[config.mk]
export PLATFORM = asap7
export DESIGN_NAME = spec_frame_sched_flat
export DESIGN_NICKNAME = d
export VERILOG_FILES = /design/src/rtl/spec_pkg.sv /design/src/rtl/spec_frame_sched_if.sv /design/src/rtl/spec_bank_tracker.sv /design/src/rtl/spec_frame_sched.sv /design/src/flat_wrapper.sv
export SDC_FILE = /design/constraint.sdc
export NUM_CORES = 1
export LEC_CHECK = 0
export BUFFER_PORTS_ARGS = -buffer_cell BUFx2_ASAP7_75t_R
export CAP_MARGIN = 25
export CORE_UTILIZATION = 45
export CORNER = WC
export CTS_BUF_LIST = BUFx4_ASAP7_75t_R BUFx8_ASAP7_75t_R
export DETAILED_ROUTE_END_ITERATION = 8
export PLACE_DENSITY_LB_ADDON = 0.08
export SYNTH_ARGS = -nofsm -noshare
export SYNTH_HDL_FRONTEND = slang
export SYNTH_HIERARCHICAL = 1
export SYNTH_MINIMUM_KEEP_SIZE = 0
export SYNTH_SLANG_ARGS = --single-unit
export TNS_END_PERCENT = 5
[constraint.sdc]
# times in ps, capacitances in fF
create_clock -name clk -period 380 [get_ports clk]
set_input_delay 19 -clock clk [delete_from_list [all_inputs] [get_ports clk]]
set_output_delay 19 -clock clk [all_outputs]
set_load 2 [all_outputs]
[src/rtl/spec_pkg.sv]
// Shared types and constants for the spectral denoise scheduling slice.
package spec_pkg;

  typedef enum logic [1:0] {
    IDLE = 2'd0,
    RUN  = 2'd1,
    GAP  = 2'd2
  } sched_state_t;

  localparam int SPEC_NFFT    = 1024;
  localparam int DN_TLAST_LAT = 1026;
  localparam int DN_MIN_GAP   = 3;

  // Counter width able to hold values 0 .. n-1.
  function automatic int cnt_width(input int n);
    return (n < 2) ? 1 : $clog2(n);
  endfunction

endpackage

[src/rtl/spec_frame_sched_if.sv]
// Bank handshake between FFT writer, spectrum RAM read mux and the denoise stage.
interface spec_frame_sched_if;

  logic wr_frame_done;
  logic wr_bank;
  logic wr_stall;
  logic ifft_ready;
  logic dn_tlast;
  logic dn_enable;
  logic rd_bank;

  // Environment side: writer, downstream readiness, denoise feedback.
  modport master (
    output wr_frame_done,
    output ifft_ready,
    output dn_tlast,
    input  wr_bank,
    input  wr_stall,
    input  dn_enable,
    input  rd_bank
  );

  // Scheduler side.
  modport slave (
    input  wr_frame_done,
    input  ifft_ready,
    input  dn_tlast,
    output wr_bank,
    output wr_stall,
    output dn_enable,
    output rd_bank
  );

endinterface

[src/rtl/spec_bank_tracker.sv]
// Ping-pong bank ownership: full flags, writer/reader pointers, overrun detection.
module spec_bank_tracker (
  input  logic clk,
  input  logic rst_n,
  input  logic wr_frame_done,
  input  logic release_bank,
  output logic wr_bank,
  output logic rd_bank,
  output logic wr_stall,
  output logic rd_full,
  output logic err_overrun
);

  logic [1:0] full_reg;
  logic [1:0] full_next;
  logic       wr_bank_reg;
  logic       wr_bank_next;
  logic       rd_bank_reg;
  logic       rd_bank_next;
  logic       err_overrun_reg;
  logic       err_overrun_next;
  logic       wr_accept;

  assign wr_stall  = full_reg[wr_bank_reg];
  assign wr_accept = wr_frame_done & ~wr_stall;

  // A set and a release in the same cycle always target different banks:
  // the reader's bank is full, so the writer cannot be pointing at it.
  generate
    for (genvar gi = 0; gi < 2; gi++) begin : g_bank
      assign full_next[gi] =
        (full_reg[gi] | (wr_accept && (wr_bank_reg == 1'(gi))))
        & ~(release_bank && (rd_bank_reg == 1'(gi)));
    end
  endgenerate

  always_comb begin
    wr_bank_next     = wr_bank_reg ^ wr_accept;
    rd_bank_next     = rd_bank_reg ^ release_bank;
    err_overrun_next = err_overrun_reg | (wr_frame_done & wr_stall);
  end

  always_ff @(posedge clk) begin
    if (!rst_n) begin
      full_reg        <= 2'b00;
      wr_bank_reg     <= 1'b0;
      rd_bank_reg     <= 1'b0;
      err_overrun_reg <= 1'b0;
    end else begin
      full_reg        <= full_next;
      wr_bank_reg     <= wr_bank_next;
      rd_bank_reg     <= rd_bank_next;
      err_overrun_reg <= err_overrun_next;
    end
  end

  assign wr_bank     = wr_bank_reg;
  assign rd_bank     = rd_bank_reg;
  assign rd_full     = full_reg[rd_bank_reg];
  assign err_overrun = err_overrun_reg;

endmodule

[src/rtl/spec_frame_sched.sv]
// Denoise pass scheduler: starts a pass on a full bank when downstream is ready,
// releases the bank on tlast or watchdog expiry, then enforces the inter-frame gap.
module spec_frame_sched
  import spec_pkg::*;
#(
  parameter int NFFT_LOG2  = $clog2(SPEC_NFFT),
  parameter int GAP_CYCLES = DN_MIN_GAP + 1,
  parameter int TIMEOUT    = 1100
) (
  input  logic                clk,
  input  logic                rst_n,
  input  logic                sched_en,
  spec_frame_sched_if.slave   bus,
  output logic                busy,
  output logic [15:0]         frame_cnt,
  output logic                err_overrun,
  output logic                err_timeout
);

  // A misconfigured TIMEOUT or GAP_CYCLES is raised to the smallest safe value
  // so a nominal pass is never cut short and the pipeline always gets its gap.
  localparam int PASS_LEN = 1 << NFFT_LOG2;
  localparam int TMO_EFF  = (TIMEOUT > PASS_LEN + 2) ? TIMEOUT : PASS_LEN + 3;
  localparam int GAP_EFF  = (GAP_CYCLES >= DN_MIN_GAP) ? GAP_CYCLES : DN_MIN_GAP;
  localparam int WD_W     = cnt_width(TMO_EFF);
  localparam int GAP_W    = cnt_width(GAP_EFF);
  localparam logic [WD_W-1:0]  WD_LAST  = WD_W'(TMO_EFF - 1);
  localparam logic [GAP_W-1:0] GAP_LAST = GAP_W'(GAP_EFF - 1);

  sched_state_t     state_reg;
  sched_state_t     state_next;
  logic [WD_W-1:0]  wdog_reg;
  logic [WD_W-1:0]  wdog_next;
  logic [GAP_W-1:0] gap_cnt_reg;
  logic [GAP_W-1:0] gap_cnt_next;
  logic [15:0]      frame_cnt_reg;
  logic [15:0]      frame_cnt_next;
  logic             err_timeout_reg;
  logic             err_timeout_next;

  logic release_bank;
  logic pass_done;
  logic timeout_hit;
  logic rd_full;
  logic wr_bank;
  logic rd_bank;
  logic wr_stall;

  spec_bank_tracker u_bank (
    .clk           (clk),
    .rst_n         (rst_n),
    .wr_frame_done (bus.wr_frame_done),
    .release_bank  (release_bank),
    .wr_bank       (wr_bank),
    .rd_bank       (rd_bank),
    .wr_stall      (wr_stall),
    .rd_full       (rd_full),
    .err_overrun   (err_overrun)
  );

  always_ff @(posedge clk) begin
    if (!rst_n) begin
      state_reg <= IDLE;
    end else begin
      state_reg <= state_next;
    end
  end

  always_comb begin
    state_next   = state_reg;
    release_bank = 1'b0;
    pass_done    = 1'b0;
    timeout_hit  = 1'b0;
    case (state_reg)
      IDLE: begin
        if (sched_en && bus.ifft_ready && rd_full) begin
          state_next = RUN;
        end
      end
      RUN: begin
        // tlast takes priority over the watchdog in the same cycle.
        if (bus.dn_tlast) begin
          state_next   = GAP;
          release_bank = 1'b1;
          pass_done    = 1'b1;
        end else if (wdog_reg == WD_LAST) begin
          state_next   = GAP;
          release_bank = 1'b1;
          timeout_hit  = 1'b1;
        end
      end
      GAP: begin
        if (gap_cnt_reg == GAP_LAST) begin
          state_next = IDLE;
        end
      end
      default: begin
        state_next = IDLE;
      end
    endcase
  end

  always_comb begin
    wdog_next        = (state_reg == RUN) ? wdog_reg + 1'b1 : '0;
    gap_cnt_next     = (state_reg == GAP) ? gap_cnt_reg + 1'b1 : '0;
    frame_cnt_next   = frame_cnt_reg + 16'(pass_done);
    err_timeout_next = err_timeout_reg | timeout_hit;
  end

  always_ff @(posedge clk) begin
    if (!rst_n) begin
      wdog_reg        <= '0;
      gap_cnt_reg     <= '0;
      frame_cnt_reg   <= '0;
      err_timeout_reg <= 1'b0;
    end else begin
      wdog_reg        <= wdog_next;
      gap_cnt_reg     <= gap_cnt_next;
      frame_cnt_reg   <= frame_cnt_next;
      err_timeout_reg <= err_timeout_next;
    end
  end

  assign bus.wr_bank   = wr_bank;
  assign bus.rd_bank   = rd_bank;
  assign bus.wr_stall  = wr_stall;
  assign bus.dn_enable = (state_reg == RUN);
  assign busy          = (state_reg != IDLE);
  assign frame_cnt     = frame_cnt_reg;
  assign err_timeout   = err_timeout_reg;

endmodule

[src/flat_wrapper.sv]
// flat-port wrapper written by rule: the top's interface ports become plain ports
module spec_frame_sched_flat import spec_pkg::*;
#(
  parameter int NFFT_LOG2  = $clog2(SPEC_NFFT),
  parameter int GAP_CYCLES = DN_MIN_GAP + 1,
  parameter int TIMEOUT    = 1100
)
  (clk, rst_n, sched_en, busy, frame_cnt, err_overrun, err_timeout, bus_wr_frame_done, bus_ifft_ready, bus_dn_tlast, bus_wr_bank, bus_wr_stall, bus_dn_enable, bus_rd_bank);
  spec_frame_sched_if bus_i ();
  input  logic clk;
  input  logic rst_n;
  input  logic sched_en;
  output logic busy;
  output logic [15:0] frame_cnt;
  output logic err_overrun;
  output logic err_timeout;
  input wire logic [$bits(bus_i.wr_frame_done)-1:0] bus_wr_frame_done;
  input wire logic [$bits(bus_i.ifft_ready)-1:0] bus_ifft_ready;
  input wire logic [$bits(bus_i.dn_tlast)-1:0] bus_dn_tlast;
  output wire logic [$bits(bus_i.wr_bank)-1:0] bus_wr_bank;
  output wire logic [$bits(bus_i.wr_stall)-1:0] bus_wr_stall;
  output wire logic [$bits(bus_i.dn_enable)-1:0] bus_dn_enable;
  output wire logic [$bits(bus_i.rd_bank)-1:0] bus_rd_bank;
  assign bus_i.wr_frame_done = bus_wr_frame_done;
  assign bus_i.ifft_ready = bus_ifft_ready;
  assign bus_i.dn_tlast = bus_dn_tlast;
  assign bus_wr_bank = bus_i.wr_bank;
  assign bus_wr_stall = bus_i.wr_stall;
  assign bus_dn_enable = bus_i.dn_enable;
  assign bus_rd_bank = bus_i.rd_bank;
  spec_frame_sched #(.NFFT_LOG2(NFFT_LOG2), .GAP_CYCLES(GAP_CYCLES), .TIMEOUT(TIMEOUT)) u_core (.clk(clk), .rst_n(rst_n), .sched_en(sched_en), .bus(bus_i), .busy(busy), .frame_cnt(frame_cnt), .err_overrun(err_overrun), .err_timeout(err_timeout));
endmodule
==> qor.yml, run 1 <==
routed_wl_microns: 444
gr-total-overflow: 0
worstSetupStartpointType: "register"
core_region_area_sq_um: 54.3
drc_errors: 0
cts_buffers: 5
die_w_microns: 9.51
diodes: 0
avgSynthCellArea_sq_um: 0.128
yosysTopAreaCell: "DFFHQNx1"
nNetsFinal: 252
fmax_ghz: 2.72
yosys.area_share.simple_pct: 30.4
drtIter0Drc: 39
tightest_slew_ps: 132
syn_inst: 198
cap_violations: 0
routed.top_layer: "M5"
die_area_sq_um: 90.5
synth_fa_ha_area_share_pct: 0
critPathMaxFanout: 5
drt-m2-wl_microns: 189
slew_headroom_pct: 58.6
yosys_warnings: 34
clock-root-buffer: "BUFx4"
synth-seq-area-share_pct: 42.5
drv_slew: 0
fin_skew_ps: 4.89
ys_top_cells_by_area: "DFFHQNx1 42%, AND3x1 6.2%, INVx1 4.6%"
clock_latency_ps: 79
finalCritPeriodShare_pct: 96.6
finalPower_uw: 164
synth_top_area_share_pct: 42.5
cp_data_required_time_ps: 459
grt_first_pass_wirelength_microns: 737
synth_compound_area_share_pct: 15.2
setup_tns_ps: 0
gp_congestion: 0.518
yosysUniqueCellTypes: 30
peakVddDrop_mv: 1.50
gr-usage-all-layers_pct: 6.40
holdWs_ps: 9.22
p_leak_uw: 0.415
vias_per_cell: 6.10
slowest_delay_ps: 106
wl_m3_microns: 205
syn_nets: 204
crit_path_end_kind: "register"
async_flop_share_pct: 0
grt_max_degree: 31
arrival_ps: 447
setup_viol: 0
placementRows: 27
drt-wirelength-per-cell_microns: 1.48
cellPowerDensity_nw_per_um2: 5330
die_h_microns: 9.51
wl_m4_microns: 29
synth_xor_area_share_pct: 3.16
timing.final.crit_period_ps: 367
area_growth_pct: 21.2
largest_reg_flops: 16
port_buffers: 28
clkSinkCount: 37
ios: 29
clk_pin_slew_worst_paths_ps: 34
place_area_sq_um: 29.6
syn_area_sq_um: 25.4
path_cells: "OR5x2, OR5x1, BUFx2, OAI21x1, AOI21x1"
cts_tree: "done"
rsz0062_at_grt: "no"
layout-drive-gt1-share_pct: 40.9
grt_pass1_vias: 1760
cts_buffer_depth: 2
synth-seq-cells: 37
crit_type: "reg2reg"
holdCritPathClass: "in2reg"
slowest_stage: "OR5x2"
finalHoldViolations: 0
start_util_pct: 46.8
dr.pass1.iters: 3
final_core_util_pct: 56.7
synth_comb_area_leader: "simple AND/OR/NAND/NOR gates"
stdcell_area_sq_um: 30.8
cts_max_level: 2
vias: 1837
synth_flop_cell: "DFFHQNx1"
postRouteAntennaNets: 0
place_hpwl_microns: 340
outcome: "complete, no violations"
==> Yosys cell counts, drive strengths merged (8+ instances only) <==
cell type and count:
AND2 12, NAND2 9, OAI21 8, DFFHQN 37, OA21 9, OR4 9, AO21 9, BUF 11
INV 29, AND3 19, OR3 9
==> final cells by class <==
| class | instances | area, sq um |
|---|---|---|
| repair buffers | 52 | 3.83 |
| clock inverters | 1 | 0.0729 |
| clock buffers | 7 | 0.787 |
| multi-input cells | 121 | 12.4 |
| inverters | 29 | 1.33 |
| fillers | 300 | 23.5 |
| flip-flops and latches | 37 | 10.8 |
| well taps | 54 | 1.57 |
==> cells in the final DEF (no fill, tap or decap), types with 4 or more instances in the layout <==
master,instances
AND3x1,18
DFFHQNx1,37
BUFx2,49
NOR2x1,7
OR4x1,8
AND5x1,4
NAND2x1,9
OA21x2,9
OR3x1,9
OA211x2,7
AND2x2,12
AO21x1,9
BUFx4,6
OAI21x1,8
INVx1,27
==> layer usage <==
| layer | global-route usage (%) | vias up |
|---|---|---|
| M7 | 0 | - |
| M6 | 0 | 0 |
| M5 | 2.59 | 0 |
| M4 | 2.57 | 17 |
| M3 | 12.3 | 63 |
| M2 | 13.8 | 984 |
| M1 | - | 773 |
==> critical path, delay by kind of cell (launching register included) <==
family / cells / cell delay [ps]
AO/OA/AOI/OAI: 2 / 39
buffers and inverters: 1 / 44
flip-flops: 1 / 97
AND/OR/NAND/NOR: 2 / 186
==> where the power goes <==
part / leakage, uW / switching [uW] / internal, uW
Combinational: 0.307 / 5.38 / 5.60
Clock: 0.0143 / 29.3 / 30.0
Sequential: 0.0938 / 1.21 / 92.1
Total: 0.415 / 35.9 / 128
==> final timing paths <==
kind | start | slack [ps] | depth (start not counted) | endpoint
worst min register to register | u_core/err_timeout | 79 | 1 | u_core/err_timeout
worst max-delay path | u_core/wdog_reg[4] | 13 | 5 | u_core/wdog_reg[9]
worst min-delay path | bus_dn_tlast | 9 | 4 | u_core/err_timeout
worst max register to register | u_core/wdog_reg[4] | 13 | 5 | u_core/wdog_reg[9]
==> stage by stage <==
stage	cells	setup WS, ps
5_1_grt	301	3.40
4_1_cts	298	2.27
2_1_floorplan	198	-6.69
3_5_place_dp	289	3.85
3_3_place_gp	289	13.8
6_report	301	12.9
==> kinds of logic after synthesis <==
logic type	Yosys count
AOI/OAI and AO/OA	36
and+or+nand+nor	80
buffers and inverters	40
DFF	37
xor gates and xnor gates	5
==> what timing repair did <==
item	in CTS	in global routing
hold buffers	1	1
setup buffers	0	2
resized for setup	0	0
endpoints found under the setup margin	0	3
hold endpoints to repair	1	1
(Power assumes the default switching activity.)
==> run 2: changes to the inputs <==
--- a/config.mk
+++ b/config.mk
@@ -5,6 +5,7 @@
 export SDC_FILE = /design/constraint.sdc
 export NUM_CORES = 1
 export LEC_CHECK = 0
+export ABC_AREA = 1
 export BUFFER_PORTS_ARGS = -buffer_cell BUFx2_ASAP7_75t_R
 export CAP_MARGIN = 25
 export CORE_UTILIZATION = 45
==> qor.yml, run 2 <==
final.setup.worst_slack_ps: 29.7  # was 12.9 ps
cap_violations: 0  # unchanged
place_area_sq_um: 33.8  # was 29.6 sq um
stdcell_area_sq_um: 34.9  # was 30.8 sq um
diodes: 0  # unchanged
cp_data_required_time_ps: 438  # was 459 ps
setup_tns_ps: 0  # unchanged
syn_inst: 230  # was 198
worst-path-buf-inv: 1  # unchanged
finalCritPeriodShare_pct: 92.2  # was 96.6%
drtIter0Drc: 9  # was 39
p_leak_uw: 0.417  # was 0.415 uW
path_cells: "NOR2x1, AND2x2, AND3x1, AOI21x1, INVx1, AO21x2, AOI21x1"  # was OR5x2, OR5x1, BUFx2, OAI21x1, AOI21x1
tightest_slew_ps: 140  # was 132 ps
slowest_stage: "DFFHQNx1"  # was OR5x2
finalHoldViolations: 0  # unchanged
peakVddDrop_mv: 1.40  # was 1.50 mV
area_growth_pct: 18.8  # was 21.2%
final_cell_mix: "45 x BUFx2, 37 x DFFHQNx1, 36 x INVx1"  # was 49 x BUFx2, 37 x DFFHQNx1, 27 x INVx1
synth.most_common_cell: "DFFHQNx1"  # unchanged
pwr-share-comb_pct: 10.0  # was 6.9%
holdCritPathClass: "in2reg"  # unchanged
die_area_sq_um: 101  # was 90.5 sq um
ios: 29  # unchanged
port_buffers: 28  # unchanged
ff2ff_setup_slack_ps: 30  # was 13 ps
routed_wl_microns: 436  # was 444 microns
die_w_microns: 10.1  # was 9.51 microns
rsz0062_at_grt: "no"  # unchanged
yosysUniqueCellTypes: 30  # unchanged
crit_type: "reg2reg"  # unchanged
outcome: "complete, no violations"  # unchanged
fin_skew_ps: 4.77  # was 4.89 ps
cts_max_level: 2  # unchanged
ys_top_cells_by_area: "DFFHQNx1 37%, NOR2x1 9.8%, AOI21x1 7.2%"  # was DFFHQNx1 42%, AND3x1 6.2%, INVx1 4.6%
grt_max_degree: 15  # was 31
crit_path_end_kind: "register"  # unchanged
avgSynthCellArea_sq_um: 0.128  # about the same
gr-total-overflow: 0  # unchanged
r2r-end: "u_core/u_bank/full_reg[1]"  # was u_core/wdog_reg[9]
vias_per_cell: 5.45  # was 6.10
r2r-start: "u_core/wdog_reg[0]"  # was u_core/wdog_reg[4]
gr-usage-all-layers_pct: 5.92  # was 6.40%
cp_top_family: "simple AND/OR/NAND/NOR gates"  # unchanged
p_clk_share_pct: 35.4  # was 36.2%
synth_common_cells: "37 x DFFHQNx1, 36 x INVx1, 33 x NOR2x1"  # was 37 x DFFHQNx1, 27 x INVx1, 18 x AND3x1
start_util_pct: 46.6  # was 46.8%
slowest_delay_ps: 106  # about the same
dr.pass1.iters: 2  # was 3
yosys_warnings: 34  # unchanged
min_path_cells: 4  # unchanged
fmax_ghz: 2.85  # was 2.72 GHz
arrival_ps: 408  # was 447 ps
wl_m3_microns: 199  # was 205 microns
cts_buffers: 5  # unchanged
pre_cts_ws_ps: 30.7  # was 3.85 ps
grt_first_pass_wirelength_microns: 782  # was 737 microns
min_to: "u_core/u_bank/err_overrun"  # was u_core/err_timeout
wl_m4_microns: 28  # was 29 microns
nNetsFinal: 284  # was 252
postRouteAntennaNets: 0  # unchanged
critPathMaxFanout: 4  # was 5
cts_buffer_depth: 2  # unchanged
timing.final.crit_period_ps: 350  # was 367 ps
crit_top_cell: "AOI21x1"
cts_setup_buffers: 0  # unchanged
syn_area_sq_um: 29.3  # was 25.4 sq um
vias: 1835  # was 1,837
setup_viol: 0  # unchanged
cts_tree: "done"  # unchanged
syn_nets: 236  # was 204
core_region_area_sq_um: 63.0  # was 54.3 sq um
clk_pin_slew_worst_paths_ps: 34  # about the same
clkSinkCount: 37  # unchanged
gp_congestion: 0.495  # was 0.518
p_sw_share_pct: 24.1  # was 21.9%
layout-drive-gt1-share_pct: 30.8  # was 40.9%
worstSetupStartpointType: "register"  # unchanged
switchingPower_uw: 42.4  # was 35.9 uW
placementRows: 29  # was 27
yosysTopAreaCell: "DFFHQNx1"  # unchanged
synth_top_area_share_pct: 36.8  # was 42.5%
synth_flop_cell: "DFFHQNx1"  # unchanged
drv_slew: 0  # unchanged
slew_headroom_pct: 56.3  # was 58.6%
synth-seq-area-share_pct: 36.8  # was 42.5%
min_from: "bus_wr_frame_done"  # was bus_dn_tlast
drt-wirelength-per-cell_microns: 1.29  # was 1.48 microns
seqPwrFrac_pct: 54.6  # was 57.0%
drt-m2-wl_microns: 193  # was 189 microns
p_int_uw: 133  # was 128 uW
drc_errors: 0  # unchanged
final_common_cell: "BUFx2"  # unchanged
die_h_microns: 10.1  # was 9.51 microns
largest_reg_flops: 16  # unchanged
grt_pass1_vias: 1873  # was 1,760
clock-root-buffer: "BUFx4"  # unchanged
r2r_cells: 7  # was 5
cellPowerDensity_nw_per_um2: 5060  # was 5330 nW/um^2
synth-seq-cells: 37  # unchanged
place_hpwl_microns: 354  # was 340 microns
clock_latency_ps: 79  # about the same
async_flop_share_pct: 0  # unchanged
## run 2: routing by layer
| layer | vias to the layer above | global-route usage, % | share of wire, % |
|---|---|---|---|
| M1 | 816 | - | - |
| M7 | - | 0 | 0 |
| M2 | 944 | 13.1 | 44 |
| M4 | 17 | 2.31 | 6.4 |
| M3 | 58 | 11.4 | 46 |
| M6 | 0 | 0 | 0 |
| M5 | 0 | 2.11 | 3.2 |
## run 2: worst max path at each step
stage / cells past startpoint / to / start
after floorplan: 6 / u_core/frame_cnt[6] / u_core/state_reg[1]
after global placement: 7 / u_core/u_bank/rd_bank / u_core/wdog_reg[5]
after detailed placement: 6 / u_core/frame_cnt[13] / u_core/state_reg[1]
after CTS: 7 / u_core/u_bank/rd_bank / u_core/wdog_reg[0]
after global routing: 7 / u_core/u_bank/full_reg[1] / u_core/wdog_reg[3]
final: 7 / u_core/u_bank/full_reg[1] / u_core/wdog_reg[0]
## run 2: layout make-up
cell class | count | area, sq um
fill | 373 | 28.1
clock inverter | 1 | 0.0583
multi-input combinational | 146 | 16.1
clock buffer | 7 | 0.860
inverter | 43 | 2.07
tap | 58 | 1.69
timing repair buffer | 45 | 3.28
sequential | 37 | 10.8
## run 2: tightest hold or removal path: cells and delay by family
| kind | cells | cell delay (ps) |
|---|---|---|
| buffers and inverters | 2 | 58 |
| AOI/OAI and AO/OA | 2 | 27 |
## run 2: what timing repair did
action | in CTS | in global routing
endpoints found under the hold margin | 7 | 0
resized for setup | 0 | 0
hold buffers | 2 | 0
## run 2: power by group through the flow
stage	clock, uW	sequential (uW)	combinational (uW)
after global routing	66.5	96.4	18.9
after CTS	63.7	96.3	18.0
after floorplan	0	99.3	13.8
after detailed placement	0	99.9	17.6
final	62.4	96.3	17.7
after global placement	0	99.9	17.7
## run 2: logic make-up after synthesis
family	synth area share, %
AO/OA/AOI/OAI	15.8
XOR/XNOR	2.24
buffers and inverters	8.30
flip-flops	36.8
AND/OR/NAND/NOR	36.9
## run 2: per-stage QoR
step	std cells	util (%)	total power [uW]	hold WS [ps]
floorplan	230	-	113	22.6
finish	337	55.3	176	4.38
global placement	327	53.6	118	65.5
detailed placement	327	53.6	118	65.8
CTS	337	55.3	178	2.03
global route	337	55.3	182	3.08
==> run 3: changes to the inputs <==
--- a/config.mk
+++ b/config.mk
@@ -12,7 +12,9 @@
 export CORNER = WC
 export CTS_BUF_LIST = BUFx4_ASAP7_75t_R BUFx8_ASAP7_75t_R
 export DETAILED_ROUTE_END_ITERATION = 8
+export HOLD_SLACK_MARGIN = 12.0
 export PLACE_DENSITY_LB_ADDON = 0.08
+export REMOVE_ABC_BUFFERS = 1
 export SYNTH_ARGS = -nofsm -noshare
 export SYNTH_HDL_FRONTEND = slang
 export SYNTH_HIERARCHICAL = 1
==> qor.yml, run 3 (synthesized netlist as in run 2, its figures left out) <==
cts_resized: 0  # unchanged
peakVddDrop_mv: 1.53  # was 1.40 mV
vias_per_cell: 5.53  # was 5.45
place_hpwl_microns: 353  # was 354 microns
crit_type: "reg2reg"  # unchanged
cap_violations: 0  # unchanged
cts_max_level: 2  # unchanged
slowest_stage: "DFFHQNx1"  # unchanged
die_h_microns: 10.1  # unchanged
slowest_delay_ps: 113  # was 106 ps
holdCritPathClass: "in2reg"  # unchanged
dr.pass1.iters: 4  # was 2
port_buffers: 28  # unchanged
largest_reg_flops: 16  # unchanged
finalCritPeriodShare_pct: 95.8  # was 92.2%
cts_buffers: 5  # unchanged
multiInputGateArea_sq_um: 16.1  # unchanged
finalHoldViolations: 0  # unchanged
drc_errors: 0  # unchanged
drt-wirelength-per-cell_microns: 1.30  # was 1.29 microns
fmax_ghz: 2.75  # was 2.85 GHz
setup_tns_ps: 0  # unchanged
outcome: "complete, no violations"  # unchanged
placementRows: 29  # unchanged
gr-total-overflow: 0  # unchanged
grt_max_degree: 13  # was 15
critPathMaxFanout: 5  # was 4
slew_headroom_pct: 41.0  # was 56.3%
finalPower_uw: 171  # was 176 uW
drtIter0Drc: 8  # was 9
nNetsFinal: 283  # was 284
p_leak_uw: 0.412  # was 0.417 uW
arrival_ps: 423  # was 408 ps
crit_top_cell: "NOR2x2"  # was AOI21x1
core_region_area_sq_um: 63.0  # unchanged
clock-root-buffer: "BUFx4"  # unchanged
layout-drive-gt1-share_pct: 30.3  # was 30.8%
die_w_microns: 10.1  # unchanged
area_growth_pct: 18.1  # was 18.8%
clkSinkCount: 37  # unchanged
pre_cts_ws_ps: 17.4  # was 30.7 ps
cts_tree: "done"  # unchanged
vias: 1852  # was 1,835
gp_congestion: 0.501  # was 0.495
crit_path_end_kind: "register"  # unchanged
drv_slew: 0  # unchanged
regArea_sq_um: 10.8  # unchanged
path_cells: "NAND3x2, NOR2x2, NAND2x1, NOR2x1, AO21x1, NOR2x2"  # was NOR2x1, AND2x2, AND3x1, AOI21x1, INVx1, AO21x2, AOI21x1
cellPowerDensity_nw_per_um2: 4950  # was 5060 nW/um^2
cp_data_required_time_ps: 439  # was 438 ps
timing.final.crit_period_ps: 364  # was 350 ps
fin_skew_ps: 4.41  # was 4.77 ps
routed_wl_microns: 437  # was 436 microns
final_common_cell: "BUFx2"  # unchanged
worstSetupStartpointType: "register"  # unchanged
cts_buffer_depth: 2  # unchanged
rsz0062_at_grt: "no"  # unchanged
diodes: 0  # unchanged
ios: 29  # unchanged
setup_viol: 0  # unchanged
holdWs_ps: 18.1  # was 4.38 ps
fill_cells: 351  # was 373
postRouteAntennaNets: 0  # unchanged
start_util_pct: 46.6  # unchanged
tightest_slew_ps: 189  # was 140 ps
final_cell_mix: "44 x BUFx2, 37 x DFFHQNx1, 36 x INVx1"  # was 45 x BUFx2, 37 x DFFHQNx1, 36 x INVx1
clk_pin_slew_worst_paths_ps: 32  # was 34 ps
grt_pass1_vias: 1818  # was 1,873
final.setup.worst_slack_ps: 16.1  # was 29.7 ps
clock_latency_ps: 78  # was 79 ps
gr-usage-all-layers_pct: 5.86  # was 5.92%
grt_first_pass_wirelength_microns: 763  # was 782 microns
die_area_sq_um: 101  # unchanged
-- run 3: cell count changes in the layout (fill, tap and decap cells not counted), sizes merged --
cell,previous run,this run
BUF,52,51
INV,44,43
-- run 3: where the power goes --
part           total (uW)  leakage (uW)  switching, uW  internal [uW]
clock network        56.9        0.0132           27.8           29.1
registers            96.1        0.0938           2.62           93.3
logic                18.4         0.305           10.6           7.54
total                 171         0.412           41.0            130
-- run 3: path summary, 6_finish.rpt --
check,startpoint,endpoint,depth (start not counted),slack [ps]
min,bus_dn_tlast,u_core/state_reg[0],5,18
min reg2reg,u_core/u_bank/err_overrun,u_core/u_bank/err_overrun,1,79
max reg2reg,u_core/state_reg[1],u_core/frame_cnt[6],6,16
max,u_core/state_reg[1],u_core/frame_cnt[6],6,16
-- run 3: cell type report --
class | count | share of cell area (%)
clock buffers | 7 | 2.27
inverters | 43 | 5.97
multi-input cells | 146 | 46.5
flip-flops and latches | 37 | 31.1
well taps | 58 | 4.88
repair buffers | 44 | 9.26
-- run 3: metal layers --
metal	wire length [microns]	up-vias	global-route usage (%)
M7	0	-	0
M6	0	0	0
M5	18	0	2.24
M4	27	22	2.27
M3	208	53	11.4
M2	184	965	12.7
M1	-	812	-
-- run 3: critical path: cells and delay by family (launching register included) --
kind | cells | cell delay, ps
and+or+nand+nor | 5 | 186
DFF | 1 | 113
AOI/OAI and AO/OA | 1 | 45
-- run 3: what timing repair did --
item | CTS | global route
setup buffers | 0 | 0
hold buffers | 3 | 0
endpoints found under the hold margin | 4 | 0
-- run 3: metrics by stage --
step	utilization (%)	instance area, sq um	instances
floorplan	-	29.0	226
global placement	53.4	33.7	325
detailed placement	53.4	33.7	325
CTS	55.0	34.7	335
global route	55.0	34.7	335
finish	55.0	34.7	335
